### config.mk
export PLATFORM = asap7
export DESIGN_NAME = timer
export DESIGN_NICKNAME = d
export VERILOG_FILES = /design/src/rtl/timer.sv
export SDC_FILE = /design/constraint.sdc
export NUM_CORES = 1
export LEC_CHECK = 0
export ABC_CLOCK_PERIOD_IN_PS = 690
export BUFFER_PORTS_ARGS = -buffer_cell BUFx2_ASAP7_75t_R
export CORE_MARGIN = 2
export CORE_UTILIZATION = 45
export CORNER = WC
export CTS_CLUSTER_DIAMETER = 40
export DETAILED_ROUTE_END_ITERATION = 7
export GPL_TIMING_DRIVEN = 0
export PLACE_DENSITY = 0.64
export SYNTH_ARGS = -nofsm -noshare
export SYNTH_HDL_FRONTEND = slang
export SYNTH_SLANG_ARGS = --single-unit
### constraint.sdc
# times in ps, capacitances in fF
create_clock -name clk -period 690 [get_ports clk]
set_input_delay 34.5 -clock clk [delete_from_list [all_inputs] [get_ports clk]]
set_output_delay 34.5 -clock clk [all_outputs]
set_load 10 [all_outputs]
### src/rtl/timer.sv
// timer: down-counting interval timer on a wishbone-style slave port, with pending flag and level irq.
// Define TIMER_PRESCALER_EN to build the 8-bit prescaler and CTRL[15:8]; without it every enabled cycle ticks.
module timer #(
    parameter int CNT_WIDTH = 32
) (
    input  logic        clk,
    input  logic        rst_i,
    input  logic [3:0]  adr_i,
    input  logic [31:0] dat_i,
    input  logic [3:0]  sel_i,
    input  logic        we_i,
    input  logic        stb_i,
    output logic        ack_o,
    output logic [31:0] dat_o,
    output logic        irq_o
);
    localparam logic [1:0] REG_CTRL   = 2'd0;
    localparam logic [1:0] REG_COUNT  = 2'd1;
    localparam logic [1:0] REG_RELOAD = 2'd2;
    localparam logic [1:0] REG_STATUS = 2'd3;
    localparam logic [CNT_WIDTH-1:0] CNT_ZERO = {CNT_WIDTH{1'b0}};
    localparam logic [CNT_WIDTH-1:0] CNT_ONE  = {{(CNT_WIDTH-1){1'b0}}, 1'b1};

    function automatic logic [31:0] merge_bytes(input logic [31:0] old_v, input logic [31:0] new_v,
                                                input logic [3:0] sel);
        logic [31:0] res;
        for (int i = 0; i < 4; i++) begin
            res[8*i +: 8] = sel[i] ? new_v[8*i +: 8] : old_v[8*i +: 8];
        end
        return res;
    endfunction

    function automatic logic [31:0] lane_mask(input logic [31:0] data, input logic [3:0] sel);
        logic [31:0] res;
        for (int i = 0; i < 4; i++) begin
            res[8*i +: 8] = sel[i] ? data[8*i +: 8] : 8'h00;
        end
        return res;
    endfunction

    logic                 en_r, periodic_r, irq_en_r, pending_r;
    logic [CNT_WIDTH-1:0] count_r, reload_r;
    logic                 en_n_s, periodic_n_s, irq_en_n_s, pending_n_s;
    logic [CNT_WIDTH-1:0] count_n_s, reload_n_s;
`ifdef TIMER_PRESCALER_EN
    logic [7:0]           prescale_r, pc_r, prescale_n_s, pc_n_s;
`endif

    logic        acc_s, wr_s, rd_s;
    logic [1:0]  reg_s;
    logic        wr_ctrl_s, wr_count_s, wr_reload_s, wr_status_s;
    logic [31:0] ctrl_rd_s, count_rd_s, reload_rd_s, status_rd_s, rd_data_s;
    logic [31:0] ctrl_wr_s, count_wr_s, reload_wr_s;
    logic        tick_s, tick_eff_s, expire_s, clr_pend_s;
    logic        unused_s;

    assign unused_s = ^{adr_i[1:0], ctrl_wr_s, count_wr_s, reload_wr_s};

    // Bus access decode: a new access starts whenever stb is seen outside an ack cycle.
    always_comb begin
        acc_s       = stb_i & ~ack_o;
        wr_s        = acc_s & we_i;
        rd_s        = acc_s & ~we_i;
        reg_s       = adr_i[3:2];
        wr_ctrl_s   = wr_s & (reg_s == REG_CTRL);
        wr_count_s  = wr_s & (reg_s == REG_COUNT);
        wr_reload_s = wr_s & (reg_s == REG_RELOAD);
        wr_status_s = wr_s & (reg_s == REG_STATUS);
    end

    // Register read images, lane-masked read mux and byte-merged write values.
    always_comb begin
        ctrl_rd_s      = 32'h0000_0000;
        ctrl_rd_s[2:0] = {irq_en_r, periodic_r, en_r};
`ifdef TIMER_PRESCALER_EN
        ctrl_rd_s[15:8] = prescale_r;
`endif
        count_rd_s                  = 32'h0000_0000;
        count_rd_s[CNT_WIDTH-1:0]   = count_r;
        reload_rd_s                 = 32'h0000_0000;
        reload_rd_s[CNT_WIDTH-1:0]  = reload_r;
        status_rd_s                 = {31'h0000_0000, pending_r};
        case (reg_s)
            REG_CTRL:   rd_data_s = lane_mask(ctrl_rd_s, sel_i);
            REG_COUNT:  rd_data_s = lane_mask(count_rd_s, sel_i);
            REG_RELOAD: rd_data_s = lane_mask(reload_rd_s, sel_i);
            REG_STATUS: rd_data_s = lane_mask(status_rd_s, sel_i);
            default:    rd_data_s = 32'h0000_0000;
        endcase
        ctrl_wr_s   = merge_bytes(ctrl_rd_s, dat_i, sel_i);
        count_wr_s  = merge_bytes(count_rd_s, dat_i, sel_i);
        reload_wr_s = merge_bytes(reload_rd_s, dat_i, sel_i);
    end

    // Tick generation; a COUNT write in the same cycle discards the tick entirely.
    always_comb begin
`ifdef TIMER_PRESCALER_EN
        tick_s = en_r & (pc_r == prescale_r);
`else
        tick_s = en_r;
`endif
        tick_eff_s = tick_s & ~wr_count_s;
        expire_s   = tick_eff_s & (count_r == CNT_ZERO);
        clr_pend_s = wr_status_s & sel_i[0] & dat_i[0];
    end

    // Next-state: tick effects first, bus writes afterwards so the written value wins.
    always_comb begin
        en_n_s       = en_r;
        periodic_n_s = periodic_r;
        irq_en_n_s   = irq_en_r;
        count_n_s    = count_r;
        reload_n_s   = reload_r;
        if (tick_eff_s) begin
            if (count_r != CNT_ZERO) begin
                count_n_s = count_r - CNT_ONE;
            end else if (periodic_r) begin
                count_n_s = reload_r;
            end else begin
                en_n_s = 1'b0;
            end
        end else begin
            count_n_s = count_r;
        end
        // Expiry beats a simultaneous W1C.
        if (expire_s) begin
            pending_n_s = 1'b1;
        end else if (clr_pend_s) begin
            pending_n_s = 1'b0;
        end else begin
            pending_n_s = pending_r;
        end
        if (wr_count_s) begin
            count_n_s = count_wr_s[CNT_WIDTH-1:0];
        end else begin
            count_n_s = count_n_s;
        end
        if (wr_reload_s) begin
            reload_n_s = reload_wr_s[CNT_WIDTH-1:0];
        end else begin
            reload_n_s = reload_r;
        end
`ifdef TIMER_PRESCALER_EN
        prescale_n_s = prescale_r;
        if (wr_ctrl_s | ~en_r | tick_s) begin
            pc_n_s = 8'h00;
        end else begin
            pc_n_s = pc_r + 8'h01;
        end
`endif
        if (wr_ctrl_s) begin
            en_n_s       = ctrl_wr_s[0];
            periodic_n_s = ctrl_wr_s[1];
            irq_en_n_s   = ctrl_wr_s[2];
`ifdef TIMER_PRESCALER_EN
            prescale_n_s = ctrl_wr_s[15:8];
`endif
        end else begin
            periodic_n_s = periodic_r;
        end
    end

    // State and bus output registers with synchronous reset overriding every event.
    always_ff @(posedge clk) begin
        if (rst_i) begin
            en_r       <= 1'b0;
            periodic_r <= 1'b0;
            irq_en_r   <= 1'b0;
            pending_r  <= 1'b0;
            count_r    <= CNT_ZERO;
            reload_r   <= CNT_ZERO;
            ack_o      <= 1'b0;
            dat_o      <= 32'h0000_0000;
`ifdef TIMER_PRESCALER_EN
            prescale_r <= 8'h00;
            pc_r       <= 8'h00;
`endif
        end else begin
            en_r       <= en_n_s;
            periodic_r <= periodic_n_s;
            irq_en_r   <= irq_en_n_s;
            pending_r  <= pending_n_s;
            count_r    <= count_n_s;
            reload_r   <= reload_n_s;
            ack_o      <= acc_s;
            if (rd_s) begin
                dat_o <= rd_data_s;
            end else begin
                dat_o <= dat_o;
            end
`ifdef TIMER_PRESCALER_EN
            prescale_r <= prescale_n_s;
            pc_r       <= pc_n_s;
`endif
        end
    end

    assign irq_o = pending_r & irq_en_r;

endmodule
### asap7_excerpts/config.mk
# Some lines of asap7/config.mk
# The design's config.mk overrides what is set with ?=.
export DONT_USE_CELLS          = *x1p*_ASAP7* *xp*_ASAP7*
export DONT_USE_CELLS          += SDF* ICG*
export PLACE_DENSITY ?= 0.60
export MIN_ROUTING_LAYER       ?= M2
export MIN_CLK_ROUTING_LAYER   ?= M4
export MAX_ROUTING_LAYER       ?= M7
### asap7_excerpts/tech.lef
# Some lines of asap7/lef/asap7_tech_1x_201209.lef
LAYER M1
  TYPE ROUTING ;
  DIRECTION VERTICAL ;
  PITCH 0.036 ;
  WIDTH 0.018 ;
END M1
LAYER M2
  TYPE ROUTING ;
  DIRECTION HORIZONTAL ;
  WIDTH 0.018 ;
  PITCH 0.045 0.036 ;
END M2
LAYER M3
  TYPE ROUTING ;
  DIRECTION VERTICAL ;
  PITCH 0.036 ;
  WIDTH 0.018 ;
END M3
LAYER M4
  TYPE ROUTING ;
  DIRECTION HORIZONTAL ;
  PITCH 0.048 ;
  WIDTH 0.024 ;
END M4
LAYER M5
  TYPE ROUTING ;
  DIRECTION VERTICAL ;
  PITCH 0.048 ;
  WIDTH 0.024 ;
END M5
LAYER M6
  TYPE ROUTING ;
  DIRECTION HORIZONTAL ;
  PITCH 0.064 ;
  WIDTH 0.032 ;
END M6
LAYER M7
  TYPE ROUTING ;
  DIRECTION VERTICAL ;
  PITCH 0.064 ;
  WIDTH 0.032 ;
  TYPE ROUTING ;
  DIRECTION VERTICAL ;
END M7
# Some lines of asap7/lef/asap7sc7p5t_28_R_1x_220121a.lef
SITE asap7sc7p5t
  CLASS CORE ;
  SIZE 0.054 BY 0.270 ;
END asap7sc7p5t
### asap7_excerpts/setRC.tcl
# Some lines of asap7/setRC.tcl
# Resistance in kohm and capacitance in fF, per um of wire. Final timing uses extracted values instead.
set_layer_rc -layer M2 -resistance 4.62311E-02 -capacitance 1.84542E-01
set_layer_rc -layer M3 -resistance 3.63251E-02 -capacitance 1.53955E-01
set_layer_rc -layer M4 -resistance 2.03083E-02 -capacitance 1.89434E-01
set_layer_rc -layer M5 -resistance 1.93005E-02 -capacitance 1.71593E-01
set_layer_rc -layer M6 -resistance 1.18619E-02 -capacitance 1.76146E-01
set_layer_rc -layer M7 -resistance 1.25311E-02 -capacitance 1.47030E-01
set_wire_rc -signal -resistance 3.23151E-02 -capacitance 1.73323E-01
set_wire_rc -clock -resistance 5.13971E-02 -capacitance 1.44549E-01
### asap7_excerpts/cells.lib
/* An excerpt, not the whole library; the values are those that the flow read. Cells: for some kinds
   of gate, the type with the most total area after synthesis of the first run. It also covers part
   of the worst setup path after synthesis of the first run. Delay tables are given for some arcs of
   that path, cut to the rows and columns near its slews and loads. Where several tables fit an
   arc's edges, the slowest sets its delay; tables that set no delay on this path are left out. All
   files have the units and conditions of the first. Everything else is left out. */
/* asap7/lib/NLDM/asap7sc7p5t_AO_RVT_SS_nldm_211120.lib.gz */
library (asap7sc7p5t_AO_RVT_SS_nldm_211120) {
  delay_model : table_lookup;
  capacitive_load_unit (1,ff);
  leakage_power_unit : "1pW";
  time_unit : "1ps";
  voltage_unit : "1V";
  input_threshold_pct_fall : 50;
  input_threshold_pct_rise : 50;
  nom_temperature : 100;
  nom_voltage : 0.63;
  output_threshold_pct_fall : 50;
  output_threshold_pct_rise : 50;
  slew_lower_threshold_pct_fall : 10;
  slew_lower_threshold_pct_rise : 10;
  slew_upper_threshold_pct_fall : 90;
  slew_upper_threshold_pct_rise : 90;
  operating_conditions (PVT_0P63V_100C) {
    process : 1;
    temperature : 100;
    voltage : 0.63;
  }
  lu_table_template (delay_template_7x7_x1) {
    variable_1 : input_net_transition;
    variable_2 : total_output_net_capacitance;
  }
  cell (AO21x1_ASAP7_75t_R) {
    area : 0.08748;
    pin (Y) {
      direction : output;
      function : "(A1 * A2) + (B)";
      timing () {
        related_pin : "B";
        timing_sense : positive_unate;
        timing_type : combinational;
        when : "(!A1 * A2)";
        cell_fall (delay_template_7x7_x1) {
          index_1 ("10, 20, 40");
          index_2 ("0.72, 1.44");
          values ( \
            "32.5565, 37.1781", \
            "34.9007, 39.5338", \
            "39.6074, 44.2429" \
          );
        }
      }
    }
    pin (A1) {
      direction : input;
      capacitance : 0.514506;
      rise_capacitance : 0.514506;
      fall_capacitance : 0.50706;
    }
    pin (A2) {
      direction : input;
      capacitance : 0.528252;
      rise_capacitance : 0.528014;
      fall_capacitance : 0.528252;
    }
    pin (B) {
      direction : input;
      capacitance : 0.529141;
      rise_capacitance : 0.525341;
      fall_capacitance : 0.529141;
    }
  }
}
/* asap7/lib/NLDM/asap7sc7p5t_INVBUF_RVT_SS_nldm_220122.lib.gz */
library (asap7sc7p5t_INVBUF_RVT_SS_nldm_211120) {
  lu_table_template (delay_template_7x7_x1) {
    variable_1 : input_net_transition;
    variable_2 : total_output_net_capacitance;
  }
  cell (BUFx2_ASAP7_75t_R) {
    area : 0.0729;
    leakage_power () {
      value : 1885.9;
    }
    pin (Y) {
      direction : output;
      function : "A";
    }
    pin (A) {
      direction : input;
      capacitance : 0.5065;
      rise_capacitance : 0.5065;
      fall_capacitance : 0.506375;
    }
  }
  cell (BUFx3_ASAP7_75t_R) {
    area : 0.08748;
    pin (Y) {
      direction : output;
      function : "A";
      timing () {
        related_pin : "A";
        timing_sense : positive_unate;
        timing_type : combinational;
        cell_rise (delay_template_7x7_x1) {
          index_1 ("10, 20, 40, 80");
          index_2 ("2.88, 5.76, 11.52");
          values ( \
            "27.1437, 33.8478, 46.5008", \
            "30.8771, 37.5719, 50.2205", \
            "37.6256, 44.2903, 56.9299", \
            "47.4832, 54.324, 67.0602" \
          );
        }
      }
    }
    pin (A) {
      direction : input;
      capacitance : 0.587707;
      rise_capacitance : 0.587656;
      fall_capacitance : 0.587707;
    }
  }
}
/* asap7/lib/NLDM/asap7sc7p5t_OA_RVT_SS_nldm_211120.lib.gz */
library (asap7sc7p5t_OA_RVT_SS_nldm_211120) {
  lu_table_template (delay_template_7x7_x1) {
    variable_1 : input_net_transition;
    variable_2 : total_output_net_capacitance;
  }
  cell (OA211x2_ASAP7_75t_R) {
    area : 0.11664;
    leakage_power () {
      value : 2244.72;
    }
    pin (Y) {
      direction : output;
      function : "(A1 * B * C) + (A2 * B * C)";
      timing () {
        related_pin : "B";
        timing_sense : positive_unate;
        timing_type : combinational;
        when : "(A1 * A2 * C)";
        cell_fall (delay_template_7x7_x1) {
          index_1 ("10, 20");
          index_2 ("1.44, 2.88, 5.76");
          values ( \
            "54.3689, 60.5942, 70.3764", \
            "57.5715, 63.7942, 73.5612" \
          );
        }
      }
    }
    pin (A1) {
      direction : input;
      capacitance : 0.452518;
      rise_capacitance : 0.450054;
      fall_capacitance : 0.452518;
    }
    pin (A2) {
      direction : input;
      capacitance : 0.481403;
      rise_capacitance : 0.481403;
      fall_capacitance : 0.480953;
    }
    pin (B) {
      direction : input;
      capacitance : 0.364942;
      rise_capacitance : 0.364942;
      fall_capacitance : 0.359935;
    }
    pin (C) {
      direction : input;
      capacitance : 0.375156;
      rise_capacitance : 0.375156;
      fall_capacitance : 0.368269;
    }
  }
}
/* asap7/lib/NLDM/asap7sc7p5t_SEQ_RVT_SS_nldm_220123.lib */
library (asap7sc7p5t_SEQ_RVT_SS_nldm_220123) {
  lu_table_template (delay_template_7x7) {
    variable_1 : input_net_transition;
    variable_2 : total_output_net_capacitance;
  }
  cell (DFFHQNx1_ASAP7_75t_R) {
    area : 0.2916;
    leakage_power () {
      value : 3148.24;
    }
    pin (QN) {
      direction : output;
      function : "IQN";
      timing () {
        related_pin : "CLK";
        timing_sense : non_unate;
        timing_type : rising_edge;
        cell_rise (delay_template_7x7) {
          index_1 ("5, 10");
          index_2 ("1.44, 2.88, 5.76, 11.52");
          values ( \
            "76.5347, 89.0468, 110.158, 148.157", \
            "78.3365, 90.8545, 111.962, 149.964" \
          );
        }
      }
    }
    pin (CLK) {
      direction : input;
      capacitance : 0.446638;
      rise_capacitance : 0.446567;
      fall_capacitance : 0.446638;
    }
    pin (D) {
      direction : input;
      capacitance : 0.524726;
      rise_capacitance : 0.524726;
      fall_capacitance : 0.518657;
    }
    ff (IQN,IQNN) {
      clocked_on : "CLK";
      next_state : "!D";
    }
  }
}
/* asap7/lib/NLDM/asap7sc7p5t_SIMPLE_RVT_SS_nldm_211120.lib.gz */
library (asap7sc7p5t_SIMPLE_RVT_SS_nldm_211120) {
  lu_table_template (delay_template_7x7_x1) {
    variable_1 : input_net_transition;
    variable_2 : total_output_net_capacitance;
  }
  cell (AND5x2_ASAP7_75t_R) {
    area : 0.2916;
    pin (Y) {
      direction : output;
      function : "(A * B * C * D * E)";
      timing () {
        related_pin : "B";
        timing_sense : positive_unate;
        timing_type : combinational;
        cell_rise (delay_template_7x7_x1) {
          index_1 ("80, 160");
          index_2 ("5.76, 11.52");
          values ( \
            "84.422, 105.183", \
            "97.1697, 118.382" \
          );
        }
      }
    }
    pin (A) {
      direction : input;
      capacitance : 0.930814;
      rise_capacitance : 0.92823;
      fall_capacitance : 0.930814;
    }
    pin (B) {
      direction : input;
      capacitance : 0.885103;
      rise_capacitance : 0.885103;
      fall_capacitance : 0.854227;
    }
    pin (C) {
      direction : input;
      capacitance : 0.912315;
      rise_capacitance : 0.912315;
      fall_capacitance : 0.880803;
    }
    pin (D) {
      direction : input;
      capacitance : 0.881985;
      rise_capacitance : 0.881985;
      fall_capacitance : 0.84316;
    }
    pin (E) {
      direction : input;
      capacitance : 0.86807;
      rise_capacitance : 0.86807;
      fall_capacitance : 0.830195;
    }
  }
  cell (XNOR2x2_ASAP7_75t_R) {
    area : 0.16038;
    pin (Y) {
      direction : output;
      function : "(A * B) + (!A * !B)";
      timing () {
        related_pin : "B";
        timing_sense : negative_unate;
        timing_type : combinational;
        when : "!A";
        cell_fall (delay_template_7x7_x1) {
          index_1 ("10, 20, 40");
          index_2 ("1.44, 2.88");
          values ( \
            "52.9318, 58.5412", \
            "55.9515, 61.5495", \
            "61.3654, 66.9726" \
          );
        }
      }
    }
    pin (A) {
      direction : input;
      capacitance : 0.902191;
      rise_capacitance : 0.901377;
      fall_capacitance : 0.902191;
    }
    pin (B) {
      direction : input;
      capacitance : 0.858791;
      rise_capacitance : 0.858791;
      fall_capacitance : 0.773648;
    }
  }
}
== Yosys cells after proc, flatten, opt, wreduce, memory -nomap -nowiden ==
Cells that the tools add are included.
Storage, ports and cells
  output and inout port bits: 34
  register bits: 101
Cells by class
  equal/unequal tests: 10
  mux-type cells: 26
  reductions and logical operators: 17
  bitwise logic cells: 15
  add/sub/neg operators: 1
Operators with widths (number)
  two-way mux 32 bit: 4
  case mux 32 bit (4 select lines): 1
  two-way mux 8 bit: 12
  logical NOT 32 bit: 1
  nonzero test 32 bit: 1
  subtractor 32 x 1 -> 32 bit (second input constant): 1
  AND 1 bit: 12
  inequality test 2 bit (second input constant): 6
  AND reduction 3 bit: 4
  AND reduction 2 bit: 5
  two-way mux 1 bit: 8
  nonzero test 2 bit: 3
  == test 2 bit (second input constant): 2
  AND reduction 4 bit: 1
  two-way mux 3 bit: 1
  NOT 1 bit: 3
  nonzero test 3 bit: 1
  == test 2 x 1 -> 1 bit (second input constant): 1
  logical NOT 2 bit: 1
  inequality test 2 x 1 -> 1 bit (second input constant): 1

== Logic depth before layout (Yosys ltp) ==
Gate-level depths: netlist of the first run.
  word-level depth: 8
  depth in mapped cells: 10

== Worst setup path after synthesis of the first run ==
OpenSTA, ideal clock, no wires.
  path kind: flip-flop to flip-flop
  from: reg count_r[1]
  to: reg count_r[12]
  setup slack: 190.4 ps
  stages on the path, launching flop included: 9
  setup time: 8.2 ps
  data arrival time: 491.4 ps
  period minus slack after synthesis: 499.6 ps
  cells stage by stage: DFFHQNx1 AND5x2 BUFx3 AND5x1 XNOR2x2 OA211x2 AO21x1 OA211x2 BUFx3
Between the ends
  longest elaborated chain between the ends: 4
RTL lines
  start: declaration: RTL line 42  | logic [CNT_WIDTH-1:0] count_r, reload_r;
  start signal: assignment: RTL line 183  | count_r <= count_n_s;
  subtractor 32 x 1 -> 32 bit / nonzero test 32 bit (equally long branches): RTL line 116, 115
  two-way mux 32 bit: RTL line 115  | if (count_r != CNT_ZERO) begin
  two-way mux 32 bit: RTL line 114  | if (tick_eff_s) begin
  two-way mux 32 bit: RTL line 133  | if (wr_count_s) begin
Parallel ways exist; a longest one is shown, timed or not. The select of a mux whose other input is x is not followed.
A chain may end at the register's enable or synchronous reset.

== Final worst setup path of the first run ==
  from: reg count_r[1]
  to: reg count_r[23]
Same word-level chain as after synthesis.

== The excerpt's cells in the synthesized netlist of the first run ==
Cells by type
  DFFHQNx1: number 101, area of all instances 29.452 um^2
  OA211x2: number 67, area of all instances 7.815 um^2
  BUFx2: number 91, area of all instances 6.634 um^2
  XNOR2x2: number 17, area of all instances 2.726 um^2
  AO21x1: number 29, area of all instances 2.537 um^2
  BUFx3: number 18, area of all instances 1.575 um^2
  AND5x2: number 1, area of all instances 0.292 um^2
  types not in the excerpt (31): number 413, area of all instances 41.145 um^2
  all cells: number 737, area of all instances 92.175 um^2

== Cell delays on the worst setup path before layout of the first run ==
OpenSTA, ideal clock, no wires.
Start of the path
  path kind: flip-flop to flip-flop
  clock arrival at the launching flip-flop: 0.0 ps
Arcs
  DFFHQNx1: arc CLK->QN, edge in and out rise->rise, input slew 0.0 ps, load capacitance 4.87 fF, arc delay 101.8 ps, arrival at the output 101.8 ps
  AND5x2: arc B->Y, edge in and out rise->rise, input slew 85.3 ps, load capacitance 1.62 fF, arc delay 70.3 ps, arrival at the output 172.1 ps
  BUFx3: arc A->Y, edge in and out rise->rise, input slew 28.4 ps, load capacitance 6.16 fF, arc delay 41.3 ps, arrival at the output 213.4 ps
  AND5x1: arc C->Y, edge in and out rise->rise, input slew 35.4 ps, load capacitance 0.86 fF, arc delay 63.7 ps, arrival at the output 277.2 ps
  XNOR2x2: arc B->Y, edge in and out rise->fall, input slew 27.7 ps, load capacitance 0.36 fF, arc delay 53.8 ps, arrival at the output 331.0 ps
  OA211x2: arc B->Y, edge in and out fall->fall, input slew 14.6 ps, load capacitance 0.53 fF, arc delay 51.9 ps, arrival at the output 382.9 ps
  AO21x1: arc B->Y, edge in and out fall->fall, input slew 19.8 ps, load capacitance 0.48 fF, arc delay 33.3 ps, arrival at the output 416.2 ps
  OA211x2: arc A2->Y, edge in and out fall->fall, input slew 13.2 ps, load capacitance 0.59 fF, arc delay 47.2 ps, arrival at the output 463.4 ps
  BUFx3: arc A->Y, edge in and out fall->fall, input slew 20.1 ps, load capacitance 0.52 fF, arc delay 28.0 ps, arrival at the output 491.4 ps
End of the path
  data arrival time: 491.4 ps
  data required time: 681.8 ps
  setup slack: 190.4 ps

==> metrics.txt, run 1 <==
Die Width=18.31 µm; fin worst setup slack=128.7 ps; r2r startpoint=count_r[1]$_SDFFE_PP0P_; Worst-Skew Late Latency=101 ps; crit path DAT=659 ps; total global-route track usage=8.767%; Slew Limit Fails=0; Tightest Hold Check Type=primary input to flip-flop; WHS=7.542 ps; R2R cell count=7; Ports=78; CP dominant cell by count=AND4x2; drc violations=0; Layout Nets=875; Layout Utilization=51.52%; Seq/Total Area, Yosys=31.95%; reg-to-reg endpoint=count_r[23]$_SDFFE_PP0P_; Hold Crit Depth=3; number of instances in the placed design=914; M4 GRT Util=2.440%; final WL=2.497 mm; core area=200.2 µm²; max-slew headroom at the worst pin=51.40%; sum of negative setup slack=0 ps; VDD IR-drop max=0.001455 V; MaxCap Viol Count=0; Tcrit/Tclk final=81.34%; Vias/cell=7.833; Tightest Pin Transition=155.5 ps; FILL cells=1083; pre-CTS WS=146.8 ps; CP startpoint kind=flip-flop; Yosys cell types=38; Hold Path Sink=reload_r[5]$_SDFFE_PP0P_; clock sink total=101; Starting Density=46.05%; hold-fix buffers at CTS=10; detailed-route via count=7355; Finish-stage setup viols=0; Root Driver=BUFx4; M4 routed WL=200 µm; vias in the first global route=6888; IO Port Bufs=73; WL M2=964 µm; Mapped Nets=781; Max Clk Rate=1782 MHz; Cell Pwr Density=3345 nW/µm²; Rows=52; TritonCTS buffer count=9; Leak=1.547 µW; largest net degree at the start of global routing=16; outcome=completed; Routed wire per std cell=2.659 µm; syn_area_per_cell=0.1251 µm²; Iteration-0 DRC Markers=218; Post-synth ARST share=0%; CP Data Required Time=787 ps; Synth Flop Type=DFFHQNx1; worst path cell trace=AND5x2 -> AND4x2 -> AND4x2 -> OAI22x1 -> OA211x2 -> AO32x1 -> BUFx3; kind of critical path=flip-flop to flip-flop; Critical-path top delay cell=DFFHQNx1; register-to-register setup slack=129 ps; postcts setup bufs=0; Area Growth Syn to Fin=11.86%; M3 WL post-DR=1.221 mm; Placer Congestion=0.5968; grt ovf=0; hpwl dp=1.865 mm; DIE AREA=335.3 µm²; fin crit period=561.3 ps; diode count=0; CTS tree=done; final-report hold violation count=0; M3 Usage GRT=17.81%; Mapped Cells=737; CTS H-tree lvls=3; number of synthesized register bits=101; Worst Path Buf+Inv=1; Most Used Layer, Global Route=M2; largest fanout on the critical path=10; crit end category=flip-flop; fin cells=939; hold path startpoint=dat_i[5]; unrepaired setup endpoints after global routing=no; Final ANT Viol Nets=0; quantity of gates resized following cts=0; Top delay family on crit path=simple AND/OR/NAND/NOR gates; CTS max path bufs=2; 1st-pass router iterations=4; synthesized area=92.18 µm²; layout cell share with drive strength beyond 1=48.62%; clk slew on worst S/H paths=46 ps; M2 Use GR=19.28%; CP peak stage delay=122 ps; Ys Warns=1; chip height=18.31 µm; Setup Skew=8.529 ps; global-route wire length before repair=3.756 mm
==> cells by family after synthesis <==
| group | synth area share, % |
|---|---|
| AOI/OAI and AO/OA | 30.02 |
| and+or+nand+nor | 21.73 |
| buffers and inverters | 12.81 |
| DFF | 31.95 |
| xor gates and xnor gates | 3.480 |
==> cell type report <==
type	count	area [µm²]	share of cell area, %
Inverter	68	2.974	2.885
Clock buffer	13	1.706	1.654
Clock inverter	2	0.1458	0.1414
Multi-Input combinational cell	454	50.91	49.38
Tap cell	104	3.033	2.941
Timing Repair Buffer	83	6.051	5.868
Sequential cell	101	29.45	28.56
Buffer	114	8.835	8.569
==> synthesized netlist by cell type, types with 3 or more instances <==
cell | number | area share [%]
DFFHQNx1 | 101 | 32
BUFx2 | 91 | 7.2
INVx1 | 68 | 3.2
OA211x2 | 67 | 8.5
NAND2x1 | 50 | 4.7
AND2x2 | 46 | 4.4
OAI22x1 | 35 | 5.5
OA22x2 | 34 | 5.4
AO21x1 | 29 | 2.8
AND3x1 | 25 | 2.4
NOR2x1 | 25 | 2.4
AND4x1 | 23 | 2.5
OR3x1 | 19 | 1.8
BUFx3 | 18 | 1.7
XNOR2x2 | 17 | 3.0
OAI21x1 | 16 | 2.0
AO32x1 | 13 | 1.6
OA21x2 | 11 | 1.2
AND5x1 | 8 | 1.0
AO221x1 | 5 | 0.79
AOI21x1 | 5 | 0.63
OR2x2 | 4 | 0.38
AND4x2 | 3 | 0.38
XOR2x2 | 3 | 0.52
==> flip-flops by register name (all words and copies together) (netlist names) <==
| signal | cells |
|---|---|
| count_r | 32 |
| dat_o | 32 |
| reload_r | 32 |
| ack_o | 1 |
| en_r | 1 |
| irq_en_r | 1 |
| pending_r | 1 |
| periodic_r | 1 |
==> worst max path at each step <==
stage,startpoint,to,slack (ps),depth (start not counted)
5_1_grt,count_r[1]$_SDFFE_PP0P_,count_r[23]$_SDFFE_PP0P_,124,7
3_3_place_gp,count_r[14]$_SDFFE_PP0P_,count_r[7]$_SDFFE_PP0P_,143,8
3_5_place_dp,count_r[14]$_SDFFE_PP0P_,count_r[7]$_SDFFE_PP0P_,147,8
6_report,count_r[1]$_SDFFE_PP0P_,count_r[23]$_SDFFE_PP0P_,129,7
4_1_cts,count_r[1]$_SDFFE_PP0P_,count_r[22]$_SDFFE_PP0P_,140,7
2_1_floorplan,count_r[1]$_SDFFE_PP0P_,count_r[12]$_SDFFE_PP0P_,190,8
==> report_power, final <==
group | leakage [µW] | total [µW] | internal (µW) | switching (µW)
Clock | 0.0325 | 82.4 | 36.9 | 45.5
Sequential | 0.255 | 142 | 139 | 2.68
Combinational | 1.26 | 121 | 60.8 | 58.6
Total | 1.55 | 345 | 237 | 107
==> cell usage in the layout, fill, tap and decap left out, drive strengths merged, types with 3 or more instances in the layout <==
| cell type | count |
|---|---|
| OR3 | 19 |
| BUF | 210 |
| AOI21 | 5 |
| NOR2 | 25 |
| NAND3 | 3 |
| AO221 | 6 |
| OAI21 | 16 |
| AND5 | 9 |
| XOR2 | 3 |
| NAND2 | 50 |
| DFFHQN | 101 |
| AND4 | 26 |
| OAI22 | 35 |
| OR2 | 4 |
| OA21 | 11 |
| OA211 | 67 |
| AO21 | 29 |
| XNOR2 | 17 |
| AND3 | 28 |
| AND2 | 46 |
| AO32 | 13 |
| INV | 70 |
| OA22 | 34 |
==> metrics by stage <==
stage / cell area, µm² / power, µW
after detailed placement: 100.5 / 266.2
after floorplan: 92.17 / 245.6
after global placement: 100.5 / 265.8
final: 103.1 / 344.9
after global routing: 103.1 / 353.2
after CTS: 103.1 / 344.4
==> routing by layer <==
layer,part of all wire [%],vias to the layer above
M1,-,2755
M2,39,4060
M3,49,453
M4,8.0,82
M5,3.9,3
M6,0.16,2
M7,0.32,-
==> worst min-delay path, delay by kind of cell <==
kind / cells / cell delay [ps]
buf+inv: 2 / 54
compound gates: 1 / 46
Note: power is estimated with default switching activity, not from simulation.
==> inputs of run 2 (changes only) <==
--- a/config.mk
+++ b/config.mk
@@ -5,7 +5,7 @@
 export SDC_FILE = /design/constraint.sdc
 export NUM_CORES = 1
 export LEC_CHECK = 0
-export ABC_CLOCK_PERIOD_IN_PS = 690
+export ABC_CLOCK_PERIOD_IN_PS = 550
 export BUFFER_PORTS_ARGS = -buffer_cell BUFx2_ASAP7_75t_R
 export CORE_MARGIN = 2
 export CORE_UTILIZATION = 45
==> constraint.sdc (replaced) <==
# times in ps, capacitances in fF
create_clock -name clk -period 550 [get_ports clk]
set_input_delay 27.5 -clock clk [delete_from_list [all_inputs] [get_ports clk]]
set_output_delay 27.5 -clock clk [all_outputs]
set_load 10 [all_outputs]
==> run 2 against run 1 <==
  * Wire length is 1.1% higher
  * Sequential power rose by 25%
  * Register-to-register slack worse by 110 ps
  * Worst setup slack worse by 110 ps
  * Via count up 3.4%
  * Count of clock-buffer cells in the layout stayed put
  * Global-route usage about the same
  * Largest power group unchanged
==> metrics.txt, run 2 (same netlist as run 1, synthesis figures left out) <==
outcome=completed; layout cell share with drive strength beyond 1=51.09%; Tightest Pin Transition=152.5 ps; max-slew headroom at the worst pin=52.33%; kind of critical path=flip-flop to flip-flop; Critical path origin=count_r[3]$_SDFFE_PP0P_; CP peak stage delay=110 ps; Die Width=18.31 µm; final-report hold violation count=0; CP dominant cell by count=AND4x2; Final ANT Viol Nets=0; M2 Use GR=19.34%; Iteration-0 DRC Markers=227; pre-CTS WS=6.757 ps; grt ovf=0; PnR Total Power=435.2 µW; Most Used Layer, Global Route=M2; Worst Path Buf+Inv=1; R2R cell count=7; largest net degree at the start of global routing=16; Top delay family on crit path=simple AND/OR/NAND/NOR gates; Slew Limit Fails=0; register-to-register setup slack=14 ps; Tightest Hold Check Type=primary input to flip-flop; Finish-stage setup viols=0; sum of negative setup slack=0 ps; 1st-pass router iterations=4; Placer Congestion=0.5968; cell area after layout=105.7 µm²; global-route wire length before repair=3.764 mm; Cell Pwr Density=4119 nW/µm²; Ports=78; core area=200.2 µm²; Worst-Skew Late Latency=100 ps; TritonCTS buffer count=9; highest-count cells in the layout ignoring fill and taps=BUFx2, DFFHQNx1, INVx1, OA211x2, NAND2x1; clock sink total=101; Root Driver=BUFx4; IO Port Bufs=73; CP Data Required Time=647 ps; crit end category=flip-flop; clk slew on worst S/H paths=46 ps; Leak=1.591 µW; Layout Nets=909; Vias/cell=7.815; most common cell after layout, fill and taps aside=BUFx2; Area Growth Syn to Fin=14.65%; CP startpoint kind=flip-flop; fin crit period=535.6 ps; chip height=18.31 µm; VDD IR-drop max=0.001837 V; diode count=0; Tcrit/Tclk final=97.38%; CTS tree=done; reg-to-reg endpoint=count_r[22]$_SDFFE_PP0P_; hpwl dp=1.865 mm; vias in the first global route=6901; total global-route track usage=8.779%; Critical-path top delay cell=DFFHQNx1; M3 Usage GRT=17.85%; unrepaired setup endpoints after global routing=no; Starting Density=46.05%; CTS max path bufs=2; FILL cells=1089; r2r startpoint=count_r[3]$_SDFFE_PP0P_; drc violations=0; worst path cell trace=AND5x2 -> AND4x2 -> AND4x2 -> OAI22x1 -> OA211x2 -> AO32x1 -> BUFx3; largest fanout on the critical path=9; CP endpoint=count_r[22]$_SDFFE_PP0P_; Rows=52; MaxCap Viol Count=0; Max Clk Rate=1867 MHz; Setup Skew=8.215 ps; Routed wire per std cell=2.594 µm; crit path DAT=633 ps; M4 GRT Util=2.428%; DIE AREA=335.3 µm²; detailed-route via count=7604; CTS H-tree lvls=3; final WL=2.524 mm; fin worst setup slack=14.40 ps; largest registers=count_r x32, dat_o x32, reload_r x32; placed inst area=100.5 µm²; Stages on worst setup path=7
[run 2: layer usage]
metal	part of all wire (%)	wire length, µm	vias to the layer above
M1	-	-	2823
M2	37	940	4168
M3	49	1239	518
M4	9.2	232	90
M5	3.9	99	3
M6	0.16	4	2
M7	0.32	8	-
[run 2: worst min-delay path by stage]
stage	to	slack, ps	from	depth (start not counted)
floorplan	en_r$_SDFFE_PP0P_	42	dat_i[0]	2
global placement	en_r$_SDFFE_PP0P_	76	dat_i[0]	3
detailed placement	en_r$_SDFFE_PP0P_	80	dat_i[0]	3
CTS	reload_r[2]$_SDFFE_PP0P_	0.03	dat_i[2]	3
global route	reload_r[12]$_SDFFE_PP0P_	0.3	dat_i[12]	3
finish	reload_r[12]$_SDFFE_PP0P_	5	dat_i[12]	3
[run 2: layout make-up]
class	instances	area [µm²]	area share, %
Multi-Input combinational cell	454	50.91	48.18
Sequential cell	101	29.50	27.91
Buffer	114	8.850	8.375
Timing Repair Buffer	117	8.544	8.085
Tap cell	104	3.033	2.870
Inverter	68	2.989	2.828
Clock buffer	13	1.706	1.614
Clock inverter	2	0.1458	0.1380
[run 2: timing repair]
action	4_1_cts	5_1_grt
gates resized for setup	0	5
setup buffers	0	13
hold buffers	14	17
hold endpoints to repair	12	19
endpoints found under the setup margin	0	18
[run 2: worst min-delay path: stages]
cell and delay, ps:
BUFx2 25, OA211x2 47, BUFx2 29
[run 2: report_power, final]
group / internal (µW) / total (µW) / switching (µW) / leakage (µW)
logic: 78.4 / 154 / 74.5 / 1.30
clock network: 46.3 / 103 / 57.0 / 0.0325
registers: 174 / 178 / 3.18 / 0.257
total: 299 / 435 / 135 / 1.59
[run 2: stage by stage]
step / hold slack (ps) / util [%] / cells
floorplan: 41.51 / - / 737
global placement: 76.43 / 50.23 / 914
detailed placement: 80.15 / 50.23 / 914
CTS: 0.02844 / 51.66 / 943
global route: 0.3380 / 52.80 / 973
finish: 4.518 / 52.80 / 973
==> inputs of run 3 (changes only) <==
--- a/config.mk
+++ b/config.mk
@@ -10,6 +10,7 @@
 export CORE_MARGIN = 2
 export CORE_UTILIZATION = 45
 export CORNER = WC
+export CTS_BUF_LIST = BUFx4_ASAP7_75t_R BUFx8_ASAP7_75t_R BUFx16f_ASAP7_75t_R
 export CTS_CLUSTER_DIAMETER = 40
 export DETAILED_ROUTE_END_ITERATION = 7
 export GPL_TIMING_DRIVEN = 0
==> run 3 against run 2 <==
  * Global-route usage about the same
  * Wire length up 0.12%
  * Maximum frequency increased by 0.12%
  * Combinational power is essentially flat
  * Largest cell class unchanged
  * Critical path depth unchanged
==> metrics.txt, run 3 (same netlist as run 1, synthesis figures left out) <==
largest net degree at the start of global routing=16; total global-route track usage=8.797%; clk slew on worst S/H paths=46 ps; CTS tree=done; drc violations=0; VDD IR-drop max=0.001721 V; Sw Share=30.81%; CTS H-tree lvls=3; layout cell share with drive strength beyond 1=51.09%; global-route wire length before repair=3.771 mm; Seq pwr share=40.7%; hpwl dp=1.865 mm; Max Clk Rate=1869 MHz; Starting Density=46.05%; Slew Limit Fails=0; grt ovf=0; core area=200.2 µm²; CP startpoint kind=flip-flop; Vias/cell=7.897; fin crit period=534.9 ps; Area Growth Syn to Fin=14.71%; detailed-route via count=7684; Comb power frac=35.3%; Die Width=18.31 µm; Finish-stage setup viols=0; clock sink total=101; CP Data Required Time=648 ps; 1st-pass router iterations=4; most common cell after layout, fill and taps aside=BUFx2; M3 WL post-DR=1.238 mm; Pint=300.9 µW; Routed wire per std cell=2.597 µm; Iteration-0 DRC Markers=222; sum of negative setup slack=0 ps; largest registers=count_r x32, dat_o x32, reload_r x32; vias in the first global route=6923; Rows=52; chip height=18.31 µm; crit path DAT=633 ps; Cell Pwr Density=4134 nW/µm²; Tcrit/Tclk final=97.26%; Layout Nets=909; Final ANT Viol Nets=0; Worst-Skew Late Latency=100 ps; max-slew headroom at the worst pin=52.15%; crit end category=flip-flop; fin worst setup slack=15.05 ps; M4 routed WL=247 µm; WL M2=926 µm; pre-CTS WS=6.757 ps; r2r startpoint=count_r[3]$_SDFFE_PP0P_; final-report hold violation count=0; TritonCTS buffer count=9; net switching power figure=134.7 µW; Leak=1.592 µW; MaxCap Viol Count=0; CTS max path bufs=2; final WL=2.527 mm; PnR Total Power=437.1 µW; Setup Skew=8.580 ps; outcome=completed; Critical path origin=count_r[3]$_SDFFE_PP0P_; Ports=78; hold path startpoint=dat_i[12]; Tightest Hold Check Type=primary input to flip-flop; unrepaired setup endpoints after global routing=no; Placer Congestion=0.5968; Tightest Pin Transition=153.1 ps; Root Driver=BUFx4; largest fanout on the critical path=9; DIE AREA=335.3 µm²; kind of critical path=flip-flop to flip-flop; diode count=0; highest-count cells in the layout ignoring fill and taps=BUFx2, DFFHQNx1, INVx1, OA211x2, NAND2x1; Clk pwr share=24.1%; IO Port Bufs=73
==> run 3: cell count changes in the layout (fill, tap and decap cells not counted) <==
cell     delta
BUFx8       +3
BUFx4f      -3
BUFx16f     +1
BUFx24      -1
==> run 3: what timing repair did <==
action                     in CTS  in global routing
resized for setup               0                  5
hold endpoints to repair       16                 15
setup buffers                   1                 12
setup endpoints to repair       1                 15
hold buffers                   17                 14
pin swaps                       0                  1
==> run 3: worst max-delay path, stage by stage, from the launching register on <==
cell and delay (ps):
DFFHQNx1 110, AND5x2 75, AND4x2 68, AND4x2 78, OAI22x1 50, OA211x2 73, AO32x1 47, BUFx3 28
==> run 3: power by group through the flow <==
stage	clock, µW	combinational [µW]	sequential [µW]
floorplan	0	123	185
global placement	0	148	185
detailed placement	0	148	185
CTS	106	151	178
global route	110	159	178
finish	105	154	178
==> run 3: area by class of cell <==
class | count | area, µm²
clock inverters | 2 | 0.1458
well taps | 104 | 3.033
flip-flops and latches | 101 | 29.50
multi-input cells | 454 | 50.91
fillers | 1089 | 94.42
inverters | 68 | 2.989
plain buffers | 114 | 8.850
clock buffers | 13 | 1.764
repair buffers | 117 | 8.544
==> run 3: layer usage <==
metal	up-vias	share of wire (%)	track usage, %
M1	2823	-	-
M7	-	0.32	0.2507
M2	4237	37	19.28
M3	531	49	17.92
M5	3	4.0	2.793
M6	3	0.16	0.1259
M4	87	9.8	2.382
==> run 3: worst paths after layout <==
check,to,slack [ps],cells after the start
setup / recovery,count_r[23]$_SDFFE_PP0P_,15,7
hold / removal,reload_r[12]$_SDFFE_PP0P_,4,3
hold reg to reg,dat_o[20]$_SDFFE_PP0P_,102,2
setup reg to reg,count_r[23]$_SDFFE_PP0P_,15,7
==> run 3: per-stage QoR <==
step | hold slack, ps | area (µm²) | utilization [%] | instances
finish | 4.307 | 105.7 | 52.83 | 973
global route | 0.01270 | 105.7 | 52.83 | 973
CTS | 0.6183 | 103.8 | 51.84 | 947
detailed placement | 80.15 | 100.5 | 50.23 | 914
global placement | 76.43 | 100.5 | 50.23 | 914
floorplan | 41.51 | 92.17 | - | 737
